### src/rtl/uart_fifo_mmio_if.sv
// MMIO bus bundle for the UART FIFO peripheral slot.
interface uart_fifo_mmio_if #(
  parameter int ADDR_W = 8
);
  logic              mmio_valid;
  logic              mmio_ready;
  logic              mmio_we;
  logic [ADDR_W-1:0] mmio_addr;
  logic [31:0]       mmio_wdata;
  logic [3:0]        mmio_wstrb;
  logic [31:0]       mmio_rdata;

  modport master (
    output mmio_valid, mmio_we, mmio_addr, mmio_wdata, mmio_wstrb,
    input  mmio_ready, mmio_rdata
  );

  modport slave (
    input  mmio_valid, mmio_we, mmio_addr, mmio_wdata, mmio_wstrb,
    output mmio_ready, mmio_rdata
  );
endinterface

### src/rtl/uart_fifo_mmio.sv
// MMIO UART controller: TX/RX FIFOs, IRQ thresholds, flush, loopback,
// sticky error flags, wrapped around a small 8N1 UART core.
module uart_fifo_mmio #(
  parameter int ADDR_W     = 8,
  parameter int TX_DEPTH   = 16,
  parameter int RX_DEPTH   = 16,
  parameter int BAUD_DIV_W = 16
) (
  input  logic             clk,
  input  logic             rst_n,
  input  logic             uart_rx_i,
  output logic             uart_tx_o,
  uart_fifo_mmio_if.slave  bus,
  output logic             irq_o
);
  localparam int TXA = $clog2(TX_DEPTH);
  localparam int RXA = $clog2(RX_DEPTH);
  localparam logic [TXA:0] TX_FULL_CNT = (TXA+1)'(TX_DEPTH);
  localparam logic [RXA:0] RX_FULL_CNT = (RXA+1)'(RX_DEPTH);
  localparam logic [ADDR_W-3:0] OFF_DATA = (ADDR_W-2)'(0);
  localparam logic [ADDR_W-3:0] OFF_STAT = (ADDR_W-2)'(1);
  localparam logic [ADDR_W-3:0] OFF_CTRL = (ADDR_W-2)'(2);
  localparam logic [ADDR_W-3:0] OFF_BAUD = (ADDR_W-2)'(3);
  localparam logic [ADDR_W-3:0] OFF_LVL  = (ADDR_W-2)'(4);
  localparam logic [ADDR_W-3:0] OFF_THR  = (ADDR_W-2)'(5);

  typedef enum logic [1:0] {RX_IDLE, RX_START, RX_DATA, RX_STOP} rx_state_t;

  logic tx_en, rx_en, irq_rx_en, irq_tx_en, loopback;
  logic [BAUD_DIV_W-1:0] baud_div, baud_wval;
  logic [7:0] rx_thr, tx_thr, rx_thr_eff;
  logic rx_ovr, tx_ovf, launch_q;
  logic [7:0] tx_mem [TX_DEPTH];
  logic [7:0] rx_mem [RX_DEPTH];
  logic [TXA:0] tx_wp, tx_rp, tx_cnt;
  logic [RXA:0] rx_wp, rx_rp, rx_cnt;
  logic [15:0] tx_lvl, rx_lvl;
  logic tx_empty, tx_full, rx_empty, rx_full, tx_idle;
  logic [ADDR_W-3:0] off;
  logic wr, rd, ctrl_wr, stat_rd, tx_flush, rx_flush;
  logic tx_push, tx_wr, trmt, rx_push, rx_pop, rx_wr, clr_rx_rdy;
  logic [31:0] rdata;
  logic unused_ok;
  // UART core state
  logic tx_busy, tx_ready, tx_line;
  logic [9:0] tx_sh;
  logic [3:0] tx_bits;
  logic [BAUD_DIV_W-1:0] tx_tmr;
  logic rx_in, rx_s1, rx_s2, rx_rdy, rx_done;
  logic [7:0] rx_data, rx_sh, rx_sh_d;
  logic [2:0] rx_bit, rx_bit_d;
  logic [BAUD_DIV_W-1:0] rx_tmr, rx_tmr_d;
  rx_state_t rx_state, rx_state_d;

  assign unused_ok = ^{bus.mmio_addr[1:0], bus.mmio_wdata};

  assign off      = bus.mmio_addr[ADDR_W-1:2];
  assign wr       = bus.mmio_valid & bus.mmio_we;
  assign rd       = bus.mmio_valid & ~bus.mmio_we;
  assign ctrl_wr  = wr & (off == OFF_CTRL) & bus.mmio_wstrb[0];
  assign stat_rd  = rd & (off == OFF_STAT);
  assign tx_flush = ctrl_wr & bus.mmio_wdata[4];
  assign rx_flush = ctrl_wr & bus.mmio_wdata[5];
  assign bus.mmio_ready = 1'b1;

  assign tx_cnt   = tx_wp - tx_rp;
  assign rx_cnt   = rx_wp - rx_rp;
  assign tx_lvl   = 16'(tx_cnt);
  assign rx_lvl   = 16'(rx_cnt);
  assign tx_empty = (tx_cnt == '0);
  assign rx_empty = (rx_cnt == '0);
  assign tx_full  = (tx_cnt == TX_FULL_CNT);
  assign rx_full  = (rx_cnt == RX_FULL_CNT);
  assign tx_idle  = tx_empty & tx_ready;

  // A full FIFO still accepts a push when the head leaves in the same cycle.
  assign tx_push    = wr & (off == OFF_DATA) & bus.mmio_wstrb[0];
  assign trmt       = tx_en & ~tx_empty & tx_ready & ~launch_q;
  assign tx_wr      = tx_push & (~tx_full | trmt);
  assign rx_push    = rx_rdy & rx_en;
  assign rx_pop     = rd & (off == OFF_DATA) & ~rx_empty;
  assign rx_wr      = rx_push & (~rx_full | rx_pop);
  assign clr_rx_rdy = rx_push;

  assign rx_thr_eff = (rx_thr == 8'd0) ? 8'd1 : rx_thr;
  assign irq_o = (irq_rx_en & (rx_lvl >= {8'd0, rx_thr_eff})) |
                 (irq_tx_en & (tx_lvl <= {8'd0, tx_thr}));

  // Byte-strobed merge of a BAUD_DIV write onto the current divisor.
  always_comb begin
    baud_wval = baud_div;
    for (int i = 0; i < BAUD_DIV_W; i++)
      if (bus.mmio_wstrb[i/8]) baud_wval[i] = bus.mmio_wdata[i];
  end

  // Register read mux; rdata is valid combinationally in the fire cycle.
  always_comb begin
    rdata = 32'd0;
    case (off)
      OFF_DATA: if (!rx_empty) rdata = {24'd0, rx_mem[rx_rp[RXA-1:0]]};
      OFF_STAT: rdata = {26'd0, tx_ovf, rx_ovr, rx_full, tx_full, tx_idle, ~rx_empty};
      OFF_CTRL: rdata = {25'd0, loopback, 2'b00, irq_tx_en, irq_rx_en, rx_en, tx_en};
      OFF_BAUD: rdata = 32'(baud_div);
      OFF_LVL:  rdata = {tx_lvl, rx_lvl};
      OFF_THR:  rdata = {16'd0, tx_thr, rx_thr};
      default:  rdata = 32'd0;
    endcase
  end
  assign bus.mmio_rdata = rdata;

  // Control registers, sticky flags (set beats read-clear) and launch guard.
  always_ff @(posedge clk or negedge rst_n) begin
    if (!rst_n) begin
      tx_en <= 1'b1; rx_en <= 1'b1; irq_rx_en <= 1'b0; irq_tx_en <= 1'b0;
      loopback <= 1'b0; baud_div <= '0; rx_thr <= 8'd1; tx_thr <= 8'd0;
      rx_ovr <= 1'b0; tx_ovf <= 1'b0; launch_q <= 1'b0;
    end else begin
      launch_q <= trmt;
      rx_ovr <= (rx_push & rx_full & ~rx_pop) | (rx_ovr & ~stat_rd);
      tx_ovf <= (tx_push & tx_full & ~trmt) | (tx_ovf & ~stat_rd);
      if (ctrl_wr) begin
        tx_en     <= bus.mmio_wdata[0];
        rx_en     <= bus.mmio_wdata[1];
        irq_rx_en <= bus.mmio_wdata[2];
        irq_tx_en <= bus.mmio_wdata[3];
        loopback  <= bus.mmio_wdata[6];
      end
      if (wr && off == OFF_BAUD) baud_div <= baud_wval;
      if (wr && off == OFF_THR) begin
        if (bus.mmio_wstrb[0]) rx_thr <= bus.mmio_wdata[7:0];
        if (bus.mmio_wstrb[1]) tx_thr <= bus.mmio_wdata[15:8];
      end
    end
  end

  // FIFO pointers; a flush overrides any same-cycle push or pop.
  always_ff @(posedge clk or negedge rst_n) begin
    if (!rst_n) begin
      tx_wp <= '0; tx_rp <= '0; rx_wp <= '0; rx_rp <= '0;
    end else begin
      if (tx_flush) begin
        tx_wp <= '0; tx_rp <= '0;
      end else begin
        if (tx_wr) tx_wp <= tx_wp + 1'b1;
        if (trmt)  tx_rp <= tx_rp + 1'b1;
      end
      if (rx_flush) begin
        rx_wp <= '0; rx_rp <= '0;
      end else begin
        if (rx_wr)  rx_wp <= rx_wp + 1'b1;
        if (rx_pop) rx_rp <= rx_rp + 1'b1;
      end
    end
  end

  // FIFO storage (data only, never reset).
  always_ff @(posedge clk) begin
    if (tx_wr) tx_mem[tx_wp[TXA-1:0]] <= bus.mmio_wdata[7:0];
    if (rx_wr) rx_mem[rx_wp[RXA-1:0]] <= rx_data;
  end

  // Core transmitter: 8N1 frame, baud_div+1 clocks per bit, idles high.
  always_ff @(posedge clk or negedge rst_n) begin
    if (!rst_n) begin
      tx_busy <= 1'b0; tx_sh <= '1; tx_bits <= 4'd0; tx_tmr <= '0;
    end else if (trmt) begin
      tx_busy <= 1'b1;
      tx_sh   <= {1'b1, tx_mem[tx_rp[TXA-1:0]], 1'b0};
      tx_bits <= 4'd10;
      tx_tmr  <= baud_div;
    end else if (tx_busy) begin
      if (tx_tmr == '0) begin
        tx_sh   <= {1'b1, tx_sh[9:1]};
        tx_tmr  <= baud_div;
        tx_bits <= tx_bits - 1'b1;
        if (tx_bits == 4'd1) tx_busy <= 1'b0;
      end else begin
        tx_tmr <= tx_tmr - 1'b1;
      end
    end
  end
  assign tx_ready  = ~tx_busy;
  assign tx_line   = tx_sh[0];
  assign uart_tx_o = loopback ? 1'b1 : tx_line;
  assign rx_in     = loopback ? tx_line : uart_rx_i;

  // Core receiver next-state: mid-bit sampling driven off the start edge.
  always_comb begin
    rx_state_d = rx_state;
    rx_tmr_d   = rx_tmr;
    rx_bit_d   = rx_bit;
    rx_sh_d    = rx_sh;
    rx_done    = 1'b0;
    unique case (rx_state)
      RX_IDLE: if (!rx_s2) begin
        rx_state_d = RX_START;
        rx_tmr_d   = baud_div >> 1;
      end
      RX_START: if (rx_tmr != '0) rx_tmr_d = rx_tmr - 1'b1;
        else if (!rx_s2) begin
          rx_state_d = RX_DATA; rx_tmr_d = baud_div; rx_bit_d = 3'd0;
        end else rx_state_d = RX_IDLE;
      RX_DATA: if (rx_tmr != '0) rx_tmr_d = rx_tmr - 1'b1;
        else begin
          rx_sh_d  = {rx_s2, rx_sh[7:1]};
          rx_tmr_d = baud_div;
          rx_bit_d = rx_bit + 1'b1;
          if (rx_bit == 3'd7) rx_state_d = RX_STOP;
        end
      RX_STOP: if (rx_tmr != '0) rx_tmr_d = rx_tmr - 1'b1;
        else begin
          rx_state_d = RX_IDLE;
          rx_done    = rx_s2;
        end
      default: rx_state_d = RX_IDLE;
    endcase
  end

  // Core receiver registers, input synchroniser and rx_rdy handshake.
  always_ff @(posedge clk or negedge rst_n) begin
    if (!rst_n) begin
      rx_state <= RX_IDLE; rx_tmr <= '0; rx_bit <= 3'd0; rx_sh <= 8'd0;
      rx_s1 <= 1'b1; rx_s2 <= 1'b1; rx_rdy <= 1'b0; rx_data <= 8'd0;
    end else begin
      rx_s1    <= rx_in;
      rx_s2    <= rx_s1;
      rx_state <= rx_state_d;
      rx_tmr   <= rx_tmr_d;
      rx_bit   <= rx_bit_d;
      rx_sh    <= rx_sh_d;
      rx_rdy   <= rx_done | (rx_rdy & ~clr_rx_rdy);
      if (rx_done) rx_data <= rx_sh;
    end
  end
endmodule

### src/flat_wrapper.sv
// flat-port wrapper written by rule: the top's interface ports become plain ports
module uart_fifo_mmio_flat 
#(
  parameter int ADDR_W     = 8,
  parameter int TX_DEPTH   = 16,
  parameter int RX_DEPTH   = 16,
  parameter int BAUD_DIV_W = 16
)
  (clk, rst_n, uart_rx_i, uart_tx_o, irq_o, bus_mmio_valid, bus_mmio_we, bus_mmio_addr, bus_mmio_wdata, bus_mmio_wstrb, bus_mmio_ready, bus_mmio_rdata);
  uart_fifo_mmio_if #(.ADDR_W(ADDR_W)) bus_i ();
  input  logic clk;
  input  logic rst_n;
  input  logic uart_rx_i;
  output logic uart_tx_o;
  output logic irq_o;
  input wire logic [$bits(bus_i.mmio_valid)-1:0] bus_mmio_valid;
  input wire logic [$bits(bus_i.mmio_we)-1:0] bus_mmio_we;
  input wire logic [$bits(bus_i.mmio_addr)-1:0] bus_mmio_addr;
  input wire logic [$bits(bus_i.mmio_wdata)-1:0] bus_mmio_wdata;
  input wire logic [$bits(bus_i.mmio_wstrb)-1:0] bus_mmio_wstrb;
  output wire logic [$bits(bus_i.mmio_ready)-1:0] bus_mmio_ready;
  output wire logic [$bits(bus_i.mmio_rdata)-1:0] bus_mmio_rdata;
  assign bus_i.mmio_valid = bus_mmio_valid;
  assign bus_i.mmio_we = bus_mmio_we;
  assign bus_i.mmio_addr = bus_mmio_addr;
  assign bus_i.mmio_wdata = bus_mmio_wdata;
  assign bus_i.mmio_wstrb = bus_mmio_wstrb;
  assign bus_mmio_ready = bus_i.mmio_ready;
  assign bus_mmio_rdata = bus_i.mmio_rdata;
  uart_fifo_mmio #(.ADDR_W(ADDR_W), .TX_DEPTH(TX_DEPTH), .RX_DEPTH(RX_DEPTH), .BAUD_DIV_W(BAUD_DIV_W)) u_core (.clk(clk), .rst_n(rst_n), .uart_rx_i(uart_rx_i), .uart_tx_o(uart_tx_o), .bus(bus_i), .irq_o(irq_o));
endmodule
### config.mk
export PLATFORM = ihp-sg13g2
export DESIGN_NAME = uart_fifo_mmio_flat
export DESIGN_NICKNAME = d
export VERILOG_FILES = /design/src/rtl/uart_fifo_mmio_if.sv /design/src/rtl/uart_fifo_mmio.sv /design/src/flat_wrapper.sv
export SDC_FILE = /design/constraint.sdc
export NUM_CORES = 1
export LEC_CHECK = 0
export ABC_AREA = 1
export ABC_CLOCK_PERIOD_IN_PS = 4600
export BUFFER_PORTS_ARGS = -buffer_cell sg13g2_buf_4
export CORE_MARGIN = 20
export CORE_UTILIZATION = 45
export CTS_CLUSTER_DIAMETER = 150
export DETAILED_ROUTE_END_ITERATION = 10
export GPL_TIMING_DRIVEN = 0
export PLACE_DENSITY = 0.68
export SLEW_MARGIN = 20
export SYNTH_ARGS = -nofsm -noshare
export SYNTH_HDL_FRONTEND = slang
export SYNTH_SLANG_ARGS = --single-unit
### constraint.sdc
create_clock -name clk -period 4.6 [get_ports clk]
set_clock_uncertainty 0.05 [all_clocks]
set_input_delay 1.38 -clock clk [delete_from_list [all_inputs] [get_ports clk]]
set_output_delay 1.38 -clock clk [all_outputs]
set_load 0.005 [all_outputs]
==> results of run 1 <==
[power breakdown]
part	switching, W	internal, W	total (W)
registers	0.0000952	0.00485	0.00495
clock network	0.00104	0.00208	0.00313
logic	0.000799	0.000461	0.00126
total	0.00194	0.00739	0.00933
[flip-flops by register name, summed over array words and instances (netlist names), 8 cells and up]
name             flops
u_core.baud_div     16
u_core.rx_tmr       16
u_core.rx_data       8
u_core.tx_tmr       16
u_core.rx_mem      128
u_core.tx_thr        8
u_core.tx_sh         9
u_core.rx_thr        8
u_core.rx_sh         8
u_core.tx_mem      128
[stage by stage]
stage                     utilization (%)  area (um2)  hold WS [ns]  cells  setup WS (ns)
after floorplan                         -       39200         0.134   2749          0.987
after global placement               49.0       39900         0.136   2797          0.201
after detailed placement             50.4       41100         0.139   2954          0.200
after CTS                            54.1       44100         0.146   3020          0.197
after global routing                 54.1       44100         0.154   3020         0.0392
final                                54.1       44100         0.145   3020          0.171
[how the worst min path moves through the flow]
stage | start | to | slack [ns]
3_3_place_gp | u_core.rx_s1 | u_core.rx_s2 | 0.14
2_1_floorplan | u_core.rx_s1 | u_core.rx_s2 | 0.13
6_report | u_core.rx_s1 | u_core.rx_s2 | 0.14
5_1_grt | u_core.rx_s1 | u_core.rx_s2 | 0.15
3_5_place_dp | u_core.rx_s1 | u_core.rx_s2 | 0.14
4_1_cts | u_core.rx_s1 | u_core.rx_s2 | 0.15
[cells by family (layout without fill, tap and decap cells)]
family / Yosys count / after routing / share of synthesized area, %
flops: 386 / 386 / 50.7
buf+inv: 395 / 666 / 9.25
compound gates: 409 / 409 / 10.4
mux: 31 / 31 / 1.51
simple gates: 1218 / 1218 / 26.4
xor+xnor: 42 / 42 / 1.63
other cells: 2 / 268 / 0.0389
[final cells by class]
cell class	count	share of cell area, %
tie cells	268	4.41
multi-input cells	1700	33.9
plain buffers	238	5.85
repair buffers	205	4.17
clock buffers	66	6.79
inverters	157	1.98
flip-flops and latches	386	42.9
[critical path, delay by kind of cell]
kind / cells / cell delay [ns]
and+or+nand+nor: 5 / 0.67
AOI/OAI and AO/OA: 4 / 0.40
buffers and inverters: 4 / 0.54
[per-layer routing]
layer | GRT usage (%) | vias to the layer above
Metal3 | 16.4 | 637
Metal5 | 0 | -
Metal4 | 0.429 | 15
Metal2 | 25.8 | 8589
Metal1 | - | 9195
[cell usage after synthesis (all sizes together)]
master  instances
nor2          124
inv           157
nand3b          4
a21oi          97
buf           238
nand4          10
a21o            6
or2             1
nor2b          31
nand2         642
nand2b         72
and2            8
and3            2
o21ai         251
tiehi           1
nor3           42
tielo           1
dfrbpq        386
a22oi          42
xor2           11
mux2           31
a221oi         13
nor4            4
nand3         278
xnor2          31
==> results.toml, run 1 <==
[run_status]
status = "completed"

[setup_path]
r2r_cells = 12
crit_chain = "buf_4 > nor3_1 > nand2b_1 > nor2b_1 > nand2_1 > buf_1 > buf_1 > nor2_1 > a221oi_1 > o21ai_1 > a21oi_1 > o21ai_1 > buf_4"
cpPeakStageDelay_ns = 0.20
crit_arrival_ns = 3.00
cp.required_ns = 3.17
reg2reg_to = "u_core.tx_sh[6]"
timing.reg2reg.setup_slack_ns = 1.84
critPathCapture = "bus_mmio_rdata[3]"
critical_path_class = "input port to output pin"
crit_fanout = 8
crit_start = "bus_mmio_addr[6]"
crit_path_top_delay_cell = "nor3_1"
crit-reg2reg-launch = "u_core.tx_rp[2]"
critPathLaunchType = "input port"
cp-end-kind = "output pin"

[clock_tree]
h-tree-depth = 3
clkSinkCount = 386
clk_path_buf_depth = 3
cts_setup_buffers = 0
clkTransAtPathRegs_ns = 0.03
cts_resized = 0
hold_buffers = 0
cts_tree = "done"
root_buffer = "buf_16"
worstSkewPairLatency_ns = 0.29
numCtsBuffers = 58

[place]
hpwlAfterDp_mm = 67.5
io_buffers = 48
place_congestion = 0.494

[route]
highest_layer = "Metal5"
wl_metal4_mm = 4.86
wirelength_mm = 86.8
vias = 18400
drt-initial-drc-count = 985
routedLengthmetal2_mm = 43.9
routed-wl-metal3_mm = 37.9
route.detailed.drc = 0
drtAntennaViolNets = 0
vias_per_cell = 6.10
wl_per_cell_um = 28.7
drt_first_pass_iters = 5

[global_routing]
grt_antenna_before_repair = 0
grt_max_degree = 9
grt_pass1_wl_mm = 131
gr-total-overflow = 0
grt_pass1_vias = 18100
grt.total_usage_pct = 10.4

[pwr]
leakagePower_nw = 2570
powerDensity_nw_per_um2 = 212
finalPower_w = 0.00933
peakVddDrop_mv = 5.47

[flow_run]
max_cap_viol_count = 0

[cells_and_area]
nFillCells = 4613
final_cell_mix = "nand2_1 (634), dfrbpq_1 (386), buf_1 (290)"
multiInputGateArea_um2 = 14900
nNetsFinal = 3063
antenna_cells = 0
drive_gt1_share_pct = 8.64
final_common_cell = "nand2_1"
area_growth_pct = 18.1
seqCellArea_um2 = 18900

[timing]
drv_slew = 0
finalCritPeriodShare_pct = 96.3
period_minus_slack_ns = 4.43
hold_viol = 0
rsz0062_at_grt = "no"
slew_headroom_pct = 84.4
setup_tns_ns = 0
setup_viol = 0
drv_fanout = 0
fmax_mhz = 226
worst_slew_pin_slew_ns = 0.391

[floorplanning]
die_h_um = 328
start_util_pct = 45.8
io_pins = 84
num_rows = 75
coreArea_um2 = 81500
fp.dieArea_um2 = 108000
taps = 0
die_w_um = 328

[logic_synthesis]
synth_top_area_cell = "dfrbpq_1"
syn-cell-area_um2 = 37300
netlist_instances = 2483
ys_seq_area_share_pct = 50.7
synth_cell_types = 36
ys_ff_latch = 386
synth_area_leaders = "dfrbpq_1 (51%), nand2_1 (12%), nand3_1 (6.8%)"
synth.avg_cell_area_um2 = 15.0
yosys_warnings = 1
synth_top_area_share_pct = 50.7

[hold_path]
hold_depth = 0
min_path_type = "register to register"
(Power assumes the default switching activity.)
==> run 2: changes to the inputs <==
- CELL_PAD_IN_SITES_DETAIL_PLACEMENT: not set -> 1
- CELL_PAD_IN_SITES_GLOBAL_PLACEMENT: not set -> 2
- CORE_UTILIZATION: 45 -> 44
- PLACE_DENSITY: 0.68 -> 0.92
==> results.toml, run 2 (synthesized netlist as in run 1, its figures left out) <==
[floorplanning]
start_util_pct = 44.6
coreArea_um2 = 83600
die_h_um = 331
taps = 0
io_pins = 84
die_w_um = 331
num_rows = 76
fp.dieArea_um2 = 110000

[timing]
setup_tns_ns = 0
drv_slew = 0
period_minus_slack_ns = 4.47
worst_slew_pin_slew_ns = 0.412
fmax_mhz = 224
drv_fanout = 0
setup_viol = 0
hold_viol = 0
rsz0062_at_grt = "no"
slew_headroom_pct = 83.6
finalCritPeriodShare_pct = 97.1
whs_ns = 0.145

[place]
io_buffers = 48
place_area_um2 = 41100
place_congestion = 0.460
hpwlAfterDp_mm = 76.2

[setup_path]
crit_arrival_ns = 3.04
crit_fanout = 7
critPathLaunchType = "input port"
critical_path_class = "input port to output pin"
cp.required_ns = 3.17
timing.reg2reg.setup_slack_ns = 1.80
cp-end-kind = "output pin"

[pwr]
powerDensity_nw_per_um2 = 213
leakagePower_nw = 2420
peakVddDrop_mv = 6.81

[clock_tree]
cts_setup_buffers = 0
clk_path_buf_depth = 3
cts_resized = 0
clkTransAtPathRegs_ns = 0.03
hold_buffers = 0
cts_tree = "done"
root_buffer = "buf_16"
numCtsBuffers = 58
h-tree-depth = 3
clkSinkCount = 386
worstSkewPairLatency_ns = 0.30

[route]
vias = 18400
vias_per_cell = 6.08
wirelength_mm = 97.0
routed-wl-metal3_mm = 41.1
drt_first_pass_iters = 4
drtAntennaViolNets = 0
drt-initial-drc-count = 959
wl_metal4_mm = 3.51
routedLengthmetal2_mm = 52.3
wl_per_cell_um = 32.1
route.detailed.drc = 0

[global_routing]
grt_pass1_wl_mm = 143
grt_antenna_before_repair = 0
grt_max_degree = 9
grt_pass1_vias = 18800
grt.total_usage_pct = 11.5
gr-total-overflow = 0

[cells_and_area]
nNetsFinal = 3064
seqCellArea_um2 = 18900
antenna_cells = 0
final_cell_mix = "nand2_1 (634), dfrbpq_1 (386), buf_1 (291)"
multiInputGateArea_um2 = 14900
drive_gt1_share_pct = 8.64
area_growth_pct = 18.1
final_common_cell = "nand2_1"
fin_area_um2 = 44100
nFillCells = 5781

[hold_path]
min_path_type = "register to register"

[flow_run]
max_cap_viol_count = 0

[run_status]
status = "completed"
run 2: changes by cell type in the layout (fill, tap and decap cells not counted):
cell   delta
buf_1     +1
run 2: worst paths after layout:
kind,startpoint,to,cells past startpoint
worst min register to register,u_core.rx_s1,u_core.rx_s2,0
max in group asynchronous,rst_n,u_core.rx_en,5
worst min-delay path,u_core.rx_s1,u_core.rx_s2,0
min in group asynchronous,rst_n,u_core.rx_tmr[4],3
worst max-delay path,bus_mmio_addr[6],bus_mmio_rdata[1],9
worst max register to register,u_core.tx_rp[2],u_core.tx_mem[9][4],18
run 2: final cells by class:
| cell class | count | area share (%) |
|---|---|---|
| multi-input cells | 1700 | 33.9 |
| inverters | 157 | 1.98 |
| clock buffers | 66 | 6.79 |
| flip-flops and latches | 386 | 42.9 |
| plain buffers | 238 | 5.85 |
| repair buffers | 206 | 4.18 |
| tie cells | 268 | 4.41 |
run 2: worst max-delay path: stages:
cell	delay, ns
buf_4	0.06
nor3_1	0.22
nand2b_1	0.15
nor3_1	0.36
nand2_1	0.16
buf_1	0.18
nor3_1	0.24
nand3b_1	0.17
buf_4	0.12
run 2: through the flow:
stage / power [W] / std cells / worst slack, ns / util (%)
after detailed placement: 0.00624 / 2955 / 0.119 / 49.2
after global routing: 0.00966 / 3021 / 0.0205 / 52.7
after floorplan: 0.00580 / 2749 / 0.987 / -
after CTS: 0.00937 / 3021 / 0.103 / 52.7
after global placement: 0.00614 / 2797 / 0.161 / 47.8
final: 0.00939 / 3021 / 0.133 / 52.7
run 2: where the power goes:
group / switching, W / internal [W]
sequential: 0.0000940 / 0.00485
clock: 0.00108 / 0.00208
combinational: 0.000823 / 0.000462
total: 0.00199 / 0.00739
run 2: routing by layer:
metal	vias up	GRT usage, %	part of all wire, %
Metal1	9208	-	-
Metal2	8719	28.9	54
Metal3	424	17.7	42
Metal4	12	0.377	3.6
Metal5	-	0	0.095
==> run 3: changes to the inputs <==
- ABC_AREA: 1 -> not set
- CORE_UTILIZATION: 44 -> 45
- CTS_CLUSTER_DIAMETER: 150 -> 200
- PLACE_DENSITY: 0.92 -> 0.87
==> results.toml, run 3 <==
[clock_tree]
worstSkewPairLatency_ns = 0.29
numCtsBuffers = 58
h-tree-depth = 3
clkTransAtPathRegs_ns = 0.03
clk_path_buf_depth = 3
clkSinkCount = 386
cts_tree = "done"
hold_buffers = 0
root_buffer = "buf_16"

[setup_path]
critPathLaunchType = "input port"
timing.reg2reg.setup_slack_ns = 1.97
cp-end-kind = "output pin"
crit_arrival_ns = 2.98
crit_fanout = 8
reg2reg_to = "u_core.tx_mem[8][3]"
r2r_cells = 16
crit-reg2reg-launch = "u_core.tx_rp[1]"
cp.required_ns = 3.17
critical_path_class = "input port to output pin"

[hold_path]
hold_end = "u_core.rx_s2"
min_path_type = "register to register"
hold_start = "u_core.rx_s1"
hold_depth = 0

[logic_synthesis]
synth_flop_cell = "dfrbpq_1"
ys_ff_latch = 386
netlist_instances = 1763
synth_cell_types = 40
syn-cell-area_um2 = 36500
synth_top_area_cell = "dfrbpq_1"
synth_top_area_share_pct = 51.9
yosys-top-cells-count = "dfrbpq_1 (386), mux2_1 (334), buf_1 (143)"
synth.avg_cell_area_um2 = 20.7
ys_seq_area_share_pct = 51.9
yosys_warnings = 1
synth.most_common_cell = "dfrbpq_1"
synth_area_leaders = "dfrbpq_1 (52%), mux2_1 (17%), mux4_1 (5.5%)"

[pwr]
finalPower_w = 0.00871
leakagePower_nw = 2370
peakVddDrop_mv = 3.24
powerDensity_nw_per_um2 = 203

[cells_and_area]
drive_gt1_share_pct = 9.00
multiInputGateArea_um2 = 15100
area_growth_pct = 17.5
seqCellArea_um2 = 18900
nFillCells = 4868
final_common_cell = "dfrbpq_1"
fin_area_um2 = 42900
nNetsFinal = 2298
fin_cells = 2255
antenna_cells = 0
final_cell_mix = "dfrbpq_1 (386), mux2_1 (334), buf_1 (263)"

[flow_run]
max_cap_viol_count = 0

[global_routing]
gr-total-overflow = 0
grt_max_degree = 9
grt.total_usage_pct = 10.4
grt_pass1_wl_mm = 125
grt_pass1_vias = 15600
grt_antenna_before_repair = 0

[route]
vias = 14800
wl_per_cell_um = 37.7
route.detailed.drc = 0
drtAntennaViolNets = 0
vias_per_cell = 6.55
drt-initial-drc-count = 763
wirelength_mm = 84.9
drt_first_pass_iters = 5

[place]
hpwlAfterDp_mm = 64.2
io_buffers = 39
dp_cells = 2186
place_area_um2 = 39800
place_congestion = 0.476

[timing]
worst_slew_pin_slew_ns = 0.522
period_minus_slack_ns = 4.41
fmax_mhz = 227
rsz0062_at_grt = "no"
drv_slew = 0
drv_fanout = 0
slew_headroom_pct = 79.2
whs_ns = 0.151
finalCritPeriodShare_pct = 95.9
hold_viol = 0
setup_viol = 0

[run_status]
status = "completed"

[floorplanning]
coreArea_um2 = 79500
start_util_pct = 45.9
fp.dieArea_um2 = 105000
die_w_um = 325
io_pins = 84
num_rows = 74
die_h_um = 325
taps = 0
run 3: repair_timing:
action	in CTS	in global routing
pin swaps	0	1
endpoints found under the setup margin	9	2
endpoints found under the hold margin	0	0
setup buffers	0	3
resized for setup	2	0
run 3: area by class of cell:
cell class	instances	area share [%]
multi-input cells	1101	35.2
clock buffers	66	6.98
flip-flops and latches	386	44.1
plain buffers	224	5.12
tie cells	268	4.54
repair buffers	160	3.37
inverters	50	0.635
run 3: power by group:
part           total [W]  internal [W]  switching, W
combinational   0.000679      0.000271      0.000408
sequential       0.00489       0.00481     0.0000779
clock            0.00314       0.00208       0.00106
run 3: worst max path at each step:
stage | from | endpoint | slack [ns] | cells past startpoint
2_1_floorplan | bus_mmio_addr[3] | bus_mmio_rdata[5] | 0.81 | 8
3_3_place_gp | bus_mmio_addr[3] | bus_mmio_rdata[5] | -0.006 | 9
3_5_place_dp | bus_mmio_addr[3] | bus_mmio_rdata[5] | -0.12 | 10
4_1_cts | bus_mmio_addr[3] | bus_mmio_rdata[5] | 0.15 | 10
5_1_grt | u_core.rx_rp[0] | bus_mmio_rdata[7] | 0.004 | 11
6_report | bus_mmio_addr[6] | bus_mmio_rdata[3] | 0.19 | 10
run 3: metal layers:
metal   vias to the layer above  wire length, um  part of all wire, %  GRT usage [%]
Metal2                     7114            45000                   53           26.0
Metal1                     7315                -                    -              -
Metal4                        0             3180                  3.8          0.309
Metal3                      340            36800                   43           16.2
Metal5                        -                0                    0              0
run 3: worst max-delay path, cell delays in order:
cell	delay [ns]
buf_4	0.06
nor4_2	0.25
nor2b_1	0.20
nor2b_1	0.13
buf_2	0.14
and2_1	0.10
buf_1	0.23
a21oi_1	0.22
nand4_1	0.14
buf_4	0.12
run 3: stage by stage:
stage / setup slack, ns / utilization [%] / TNS [ns]
after floorplan: 0.809 / - / 0
after global placement: -0.00579 / 49.0 / -0.00746
after detailed placement: -0.116 / 50.1 / -0.633
after CTS: 0.149 / 53.9 / 0
after global routing: 0.00414 / 53.9 / 0
final: 0.189 / 53.9 / 0
run 3: cells by family (layout without fill, tap and decap cells):
kind of cell	Yosys count	in the layout	share of synthesized area [%]
AOI/OAI and AO/OA	275	275	7.77
xor gates and xnor gates	39	39	1.55
buffers and inverters	274	500	6.76
DFF	386	386	51.9
muxes	387	387	22.2
other	2	268	0.0398
and+or+nand+nor	400	400	9.87
